===== config.mk =====
export PLATFORM = asap7
export DESIGN_NAME = branch_predictor
export DESIGN_NICKNAME = d
export VERILOG_FILES = /design/src/rtl/branch_predictor.sv
export SDC_FILE = /design/constraint.sdc
export NUM_CORES = 2
export LEC_CHECK = 0
export BUFFER_PORTS_ARGS = -buffer_cell BUFx2_ASAP7_75t_R
export CAP_MARGIN = 5
export CORE_MARGIN = 2
export CORE_UTILIZATION = 29
export CORNER = BC
export CTS_CLUSTER_DIAMETER = 8
export CTS_CLUSTER_SIZE = 25
export DETAILED_ROUTE_END_ITERATION = 6
export PLACE_DENSITY = 0.45
export SLEW_MARGIN = 20
export SYNTH_ARGS = -nofsm -noshare
export SYNTH_HDL_FRONTEND = slang
export SYNTH_SLANG_ARGS = --single-unit

===== constraint.sdc =====
# times in ps, capacitances in fF
create_clock -name clk -period 348 [get_ports clk]
set_input_delay 17.4 -clock clk [delete_from_list [all_inputs] [get_ports clk]]
set_output_delay 17.4 -clock clk [all_outputs]
set_load 2 [all_outputs]

===== src/rtl/branch_predictor.sv =====
// Direct-mapped BTB with 2-bit saturating counters: combinational lookup in
// Fetch, training, mispredict detection and statistics in Execute.
module branch_predictor #(
  parameter int WIDTH     = 32,
  parameter int ENTRIES   = 16,
  parameter int TAG_BITS  = 10,
  parameter int CNT_WIDTH = 32
) (
  input  logic                 clk,
  input  logic                 rst,
  input  logic [WIDTH-1:0]     PCF,
  output logic                 PredTakenF,
  output logic [WIDTH-1:0]     PredTargetF,
  input  logic                 UpdateE,
  input  logic                 JumpE,
  input  logic [WIDTH-1:0]     PCE,
  input  logic                 TakenE,
  input  logic [WIDTH-1:0]     TargetE,
  input  logic                 PredTakenE,
  input  logic [WIDTH-1:0]     PredTargetE,
  output logic                 MispredictE,
  output logic [WIDTH-1:0]     RedirectPCE,
  input  logic                 FlushAll,
  input  logic                 ClearStats,
  output logic [CNT_WIDTH-1:0] BranchCount,
  output logic [CNT_WIDTH-1:0] MispredCount
);

  localparam int IDX    = $clog2(ENTRIES);
  localparam int TAG_LO = IDX + 2;
  localparam int TAG_HI = TAG_LO + TAG_BITS - 1;

  logic [ENTRIES-1:0]  valid_q, valid_d;
  logic [TAG_BITS-1:0] tag_q    [ENTRIES];
  logic [TAG_BITS-1:0] tag_d    [ENTRIES];
  logic [WIDTH-1:0]    target_q [ENTRIES];
  logic [WIDTH-1:0]    target_d [ENTRIES];
  logic [1:0]          ctr_q    [ENTRIES];
  logic [1:0]          ctr_d    [ENTRIES];

  logic [CNT_WIDTH-1:0] branch_count_q, branch_count_d;
  logic [CNT_WIDTH-1:0] mispred_count_q, mispred_count_d;

  logic [IDX-1:0]      idx_f, idx_e;
  logic [TAG_BITS-1:0] tag_f, tag_e;
  logic                hit_f, hit_e;

  assign idx_f = PCF[IDX+1:2];
  assign tag_f = PCF[TAG_HI:TAG_LO];
  assign idx_e = PCE[IDX+1:2];
  assign tag_e = PCE[TAG_HI:TAG_LO];

  assign hit_f = valid_q[idx_f] && (tag_q[idx_f] == tag_f);
  assign hit_e = valid_q[idx_e] && (tag_q[idx_e] == tag_e);

  // Lookup reads only registered state, so a same-cycle update is not seen.
  assign PredTakenF  = hit_f && ctr_q[idx_f][1];
  assign PredTargetF = PredTakenF ? target_q[idx_f] : PCF + WIDTH'(4);

  assign MispredictE = UpdateE &&
                       ((TakenE != PredTakenE) || (TakenE && (TargetE != PredTargetE)));
  assign RedirectPCE = TakenE ? TargetE : PCE + WIDTH'(4);

  assign BranchCount  = branch_count_q;
  assign MispredCount = mispred_count_q;

  // NOTE: every always_comb output gets a full default first so no path
  // leaves it unassigned; that is what keeps latches from being inferred.
  always_comb begin
    valid_d  = valid_q;
    tag_d    = tag_q;
    target_d = target_q;
    ctr_d    = ctr_q;
    if (FlushAll) begin
      valid_d = '0;
    end else if (UpdateE) begin
      if (hit_e) begin
        if (JumpE) begin
          ctr_d[idx_e] = 2'd3;
        end else if (TakenE) begin
          if (ctr_q[idx_e] != 2'd3) ctr_d[idx_e] = ctr_q[idx_e] + 2'd1;
        end else begin
          if (ctr_q[idx_e] != 2'd0) ctr_d[idx_e] = ctr_q[idx_e] - 2'd1;
        end
        if (TakenE) target_d[idx_e] = TargetE;
      end else if (TakenE) begin
        valid_d[idx_e]  = 1'b1;
        tag_d[idx_e]    = tag_e;
        target_d[idx_e] = TargetE;
        ctr_d[idx_e]    = JumpE ? 2'd3 : 2'd2;
      end
    end
  end

  always_comb begin
    branch_count_d  = branch_count_q;
    mispred_count_d = mispred_count_q;
    if (ClearStats) begin
      branch_count_d  = '0;
      mispred_count_d = '0;
    end else begin
      if (UpdateE)     branch_count_d  = branch_count_q + CNT_WIDTH'(1);
      if (MispredictE) mispred_count_d = mispred_count_q + CNT_WIDTH'(1);
    end
  end

  // NOTE: the BTB arrays are reset along with the valid bits because their
  // post-reset contents (weakly-not-taken counters, zero targets) are defined
  // behaviour; this keeps them in flops rather than a RAM macro.
  always_ff @(posedge clk or negedge rst) begin
    if (!rst) begin
      valid_q <= '0;
      for (int i = 0; i < ENTRIES; i++) begin
        tag_q[i]    <= '0;
        target_q[i] <= '0;
        ctr_q[i]    <= 2'b01;
      end
      branch_count_q  <= '0;
      mispred_count_q <= '0;
    end else begin
      // NOTE: non-blocking assignments so every flop samples pre-edge values.
      valid_q         <= valid_d;
      tag_q           <= tag_d;
      target_q        <= target_d;
      ctr_q           <= ctr_d;
      branch_count_q  <= branch_count_d;
      mispred_count_q <= mispred_count_d;
    end
  end

endmodule


=== After elaboration in Yosys (flattened, before gate mapping) ===
Cells that the tools add are included.

* Bits in registers: 784
* Output and inout bits: 130
* Logic and storage cells: 144

* $add $sub $neg: 6
* Magnitude comparators: 6
* Equality and inequality tests: 7
* Muxes and demuxes: 49
* Bitwise operators: 6
* Reduce and logical (&&, ||, !) cells: 19

{| class="wikitable"
|+ Operators by type and width
! kind !! number
|-
| 512-bit bitwise mux || 1
|-
| 32-bit two-way mux || 15
|-
| 160-bit bitwise mux || 1
|-
| 32-bit binary-select mux with 4-bit select || 1
|-
| 32-bit demux with 4-bit select || 1
|-
| 32-bit bitwise mux || 3
|-
| 10-bit binary-select mux with 4-bit select || 2
|-
| 32-bit by 1-bit adder with 32-bit output (second input constant) || 2
|-
| 32-bit by 3-bit adder with 32-bit output (second input constant) || 2
|-
| 16-bit two-way mux || 4
|-
| 10-bit two-way mux || 5
|-
| 10-bit demux with 4-bit select || 1
|-
| 32-bit != test || 1
|-
| 32-bit OR || 1
|-
| 10-bit equality test || 2
|-
| 2-bit binary-select mux with 4-bit select || 2
|-
| 16-bit OR || 1
|-
| 2-bit nonzero test || 6
|-
| 5-bit greater-or-equal comparator (second input constant) || 2
|-
| 4-bit by 5-bit less-than comparator with 1-bit output (second input constant) || 2
|-
| 2-bit two-way mux || 5
|-
| 4-bit NOT with 5-bit output || 2
|-
| 1-bit binary-select mux with 4-bit select || 2
|-
| 2-bit demux with 4-bit select || 1
|-
| 16 further kinds || 28
|}

=== Longest topological paths before layout ===
* Word-level depth: 10
* Gate-level depth with buffers: 15

=== Least setup slack after synthesis ===
OpenSTA, ideal clock, no wires.

* Path type: input to output
* Start point: in PCF[2]
* End point: out PredTargetF[31]
* Arrival time: 322.9 ps
* Required time: 330.6 ps
* Path slack: 7.7 ps
* Stages on the path: 13
* Cell sequence: BUFx3 -> BUFx6f -> BUFx3 -> AND5x2 -> AND5x1 -> AND3x1 -> AND2x2 -> AND4x1 -> AND4x1 -> AND5x1 -> XNOR2x2 -> NAND2x1 -> OA21x2

* Longest elaborated chain between the ends: 8

{| class="wikitable"
|+ RTL lines
! item !! line !! RTL
|-
| start: declaration || 11 || <nowiki>input logic [WIDTH-1:0] PCF,</nowiki>
|-
| 4-bit NOT with 5-bit output (implied by the code) || 53, 57, 58 ||
|-
| 10-bit binary-select mux with 4-bit select || 53 || <nowiki>assign hit_f = valid_q[idx_f] && (tag_q[idx_f] == tag_f);</nowiki>
|-
| 10-bit two-way mux (implied by the code) (2 in a row) || 53 ||
|-
| 10-bit equality test || 53 ||
|-
| 1-bit logical AND || 53 ||
|-
| 1-bit logical AND || 57 || <nowiki>assign PredTakenF = hit_f && ctr_q[idx_f][1];</nowiki>
|-
| 32-bit two-way mux * || 58 || <nowiki>assign PredTargetF = PredTakenF ? target_q[idx_f] : PCF + WIDTH'(4);</nowiki>
|-
| end: declaration || 13 || <nowiki>output logic [WIDTH-1:0] PredTargetF,</nowiki>
|}

Mark *: on every way between the ends. The rest lies on a longest branch, timed or not. The select of a mux whose other input is x is not followed.

=== Worst setup path in the final report ===
* Start point: reg tag_q[51] (netlist bit)
* End point: out PredTargetF[25]

* Longest elaborated chain between the ends: 7

{| class="wikitable"
|+ RTL lines
! item !! line !! RTL
|-
| start: declaration || 34 || <nowiki>logic [TAG_BITS-1:0] tag_q [ENTRIES];</nowiki>
|-
| start signal: assignment || 123 || <nowiki>tag_q <= tag_d;</nowiki>
|-
| 10-bit binary-select mux with 4-bit select || 53 ||
|-
| 10-bit two-way mux (implied by the code) (2 in a row) || 53 ||
|-
| 10-bit equality test || 53 ||
|-
| 1-bit logical AND || 53 ||
|-
| 1-bit logical AND || 57 ||
|-
| 32-bit two-way mux || 58 ||
|}

No other way between the ends. The select of a mux whose other input is x is not followed.

==> out/summary.txt <==
CTS tree - built
failing checks - negative setup slack
wirelength, routed - 22040 um
FF-to-FF End - ctr_q[1]
Pre-antenna DRT Iters - 4
Num CTS Buffers - 91
Leakage Power - 462.9 nW
Final Cycle Share - 125.3%
clock insertion delay at the later pin of the skew report - 85 ps
Worst R2R Setup Slack - 3 ps
synthesis-stage register bit count - 784
Fin. Hold Viols - 0
Final #Nets - 6429
Critical Path End - PredTargetF[25]
Final Util - 35.54%
Bufs on Longest Clock Path - 3
CTS sink count - 784
clk_skew - 9.639 ps
vias in the first global route - 45334
via count - 52800
Synth area leader - DFFASRHQNx1
Initial Util - 29.30%
Startpoint Class - flop
fmax - 2292 MHz
Worst Hold Class - primary input to flop
M4 WL post-DR - 1973 um
gpl congestion - 0.5769
post-synth cell types - 43
r2r startpoint - tag_q[19]
CP Data Required Time - 331 ps
Die H - 52.47 um
ranking of synthesized cells by area - DFFASRHQNx1 44%, AO21x1 12%, NOR2x1 9.0%
layout cell share with drive strength beyond 1 - 31.17%
all-layer global routing usage - 9.199%
DRC Markers - 0
CTS H-tree lvls - 3
Main synth FF type - DFFASRHQNx1
Max-Cap Viols - 0
critical path arrival - 419 ps
CP startpoint - tag_q[51]
DP Wirelength - 15010 um
FILL cells - 11291
total congestion overflow - 0
top cell type's share of synthesized area - 43.61%
Post-Place Setup Slack - -20.83 ps
Post-synth top cells - 936 x AO21x1, 784 x DFFASRHQNx1, 704 x NOR2x1
number of max-slew violations in the final report - 0
syn_area_per_cell - 0.1362 um^2
delay-heaviest family, CP - simple AND/OR/NAND/NOR gates
Buf/Inv on CP - 4
Cells after DPL - 6476
max incr delay on CP - 51 ps
Mapped Cells - 5004
crit path cell chain - NAND2x1, OA211x2, OR3x1, OA211x2, NOR2x1, XNOR2x2, OR3x1, OR5x2, BUFx6f, BUFx12f, BUFx6f, NAND2x1, OA21x2, BUFx2
Die Wd - 52.47 um
CTS Root Buffer Type - BUFx16f
Max IR drop VDD - 6258 uV
Synth async-reset ratio - 100.0%
Final Setup Violations - 33
hold_sp - PCE[4]
CP Max Fanout - 9
synth-to-layout area growth - 21.27%
CP endpoint kind - primary output
RSZ-0062 raised after global routing - true
Final Worst Setup Slack - -88.21 ps
Slew @ Worst Pin - 220.4 ps
status - finished, violations left
YS warnings - 1
ANT nets after route - 0
largest net degree at the start of global routing - 82
DR vias/cell - 7.745
die area - 2754 um^2
Pwr Total - 12.89 mW
Pwr Density - 15600 nW/um^2
slew margin rel. - 31.12%
Synth Cell Area - 681.4 um^2
depth of the most critical reg-to-reg path - 13
sequential area share after synthesis - 43.61%
Rows - 178
Hold Path Depth - 5
WS Path Type - flop to primary output
final non-filler cell total - 6817
Reg clk slew, reported paths - 11 ps
first-pass GRT wire length - 30920 um
Slowest cell on crit path - DFFASRHQNx1
count leader, synth - AO21x1
wire length on M2 - 9453 um
CORE AREA - 2325 um^2
initial detailed-routing violation count - 1213
ANT cells - 0
cell depth of the worst setup path - 14
Top Ports - 266
M3 WL - 10230 um
Final min period - 436.2 ps
WL/cell - 3.233 um
Port Buffers - 265
## where the power goes
group / internal [mW] / total [mW] / switching, mW
logic: 1.57 / 2.88 / 1.30
registers: 3.86 / 4.34 / 0.487
clock network: 3.80 / 5.67 / 1.87
## worst min-delay path by stage
stage | end | slack [ps]
floorplan | ctr_q[0] | -8
detailed placement | target_q[118] | 27
finish | valid_q[7] | 3
global placement | target_q[26] | 26
CTS | BranchCount[0] | 0.04
global route | valid_q[7] | 1
## layout by cell type, fill, tap and decap left out, drive strengths merged
| cell type | count |
|---|---|
| OR4 | 43 |
| XNOR2 | 92 |
| XOR2 | 35 |
| OAI21 | 149 |
| OA22 | 2 |
| AOI211 | 16 |
| AO31 | 1 |
| NAND3 | 6 |
| AND3 | 105 |
| BUF | 976 |
| NOR2 | 704 |
| INV | 343 |
| NAND2 | 339 |
| NOR3 | 5 |
| DFFASRHQN | 784 |
| OR5 | 19 |
| AO222 | 2 |
| OA211 | 296 |
| OA21 | 143 |
| AO22 | 3 |
| OR3 | 107 |
| AND4 | 21 |
| TIEHI | 784 |
| AO221 | 5 |
| AO32 | 10 |
| OR2 | 27 |
| OAI22 | 36 |
| CKINVDC | 23 |
| AND5 | 14 |
| AOI21 | 21 |
| AO21 | 938 |
| OA33 | 5 |
| AND2 | 317 |
## per-stage QoR
| stage | area (um^2) | hold WS [ps] | setup TNS (ps) |
|---|---|---|---|
| detailed placement | 758.2 | 26.72 | -452.6 |
| finish | 826.4 | 3.488 | -2770 |
| floorplan | 715.7 | -8.392 | 0 |
| global placement | 758.2 | 25.80 | -369.1 |
| global route | 826.4 | 1.194 | -3145 |
| CTS | 825.0 | 0.04089 | -3164 |
## final cells by class
cell class              count  area, um^2  share of cell area [%]
clock inverters            64       11.59                   1.403
tie cells                 784       34.29                   4.150
clock buffers             107       42.19                   5.106
multi-input cells        3461       336.6                   40.73
well taps                 446       13.01                   1.574
inverters                 302       13.41                   1.623
repair buffers            869       78.06                   9.446
flip-flops and latches    784       297.2                   35.96
## flip-flops by register name (all words and copies together), names as in the netlist
| name | flops |
|---|---|
| target_q | 512 |
| tag_q | 160 |
| MispredCount | 32 |
| BranchCount | 32 |
| ctr_q | 32 |
| valid_q | 16 |
## cell families (layout without fill, tap and decap cells)
| group | after synthesis | after routing | synth area share [%] |
|---|---|---|---|
| AO/OA/AOI/OAI | 1627 | 1627 | 23.92 |
| XOR/XNOR | 127 | 127 | 2.991 |
| buffers and inverters | 758 | 1342 | 7.022 |
| flip-flops | 784 | 784 | 43.61 |
| other | 1 | 784 | 0.006419 |
| AND/OR/NAND/NOR | 1707 | 1707 | 22.45 |
## worst reg2reg max path: stages, from the launching register on
cell         delay [ps]
DFFASRHQNx1          48
BUFx3                19
NAND2x1               7
OA211x2              28
OA211x2              23
OR4x1                32
AOI211x1             17
AND5x2               35
AO32x1               24
OA211x2              30
OAI21x1              19
BUFx6f               20
OAI22x1              11
BUFx2                15
## metal layers
| layer | global-route usage, % | up-vias | part of all wire [%] |
|---|---|---|---|
| M2 | 23.37 | 31120 | 43 |
| M5 | 1.169 | 0 | 1.7 |
| M7 | 0 | - | 0 |
| M4 | 2.628 | 351 | 9.0 |
| M3 | 17.77 | 2726 | 46 |
| M1 | - | 18603 | - |
| M6 | 0 | 0 | 0 |
## timing repair
item / 4_1_cts / 5_1_grt
gates resized for setup: 20 / 20
hold endpoints to repair: 1140 / 0
pin swaps: 6 / 8
cloned: 0 / 3
hold buffers: 161 / 0
setup buffers: 3 / 6
endpoints found under the setup margin: 33 / 39
Note: power is estimated with default switching activity, not from simulation.
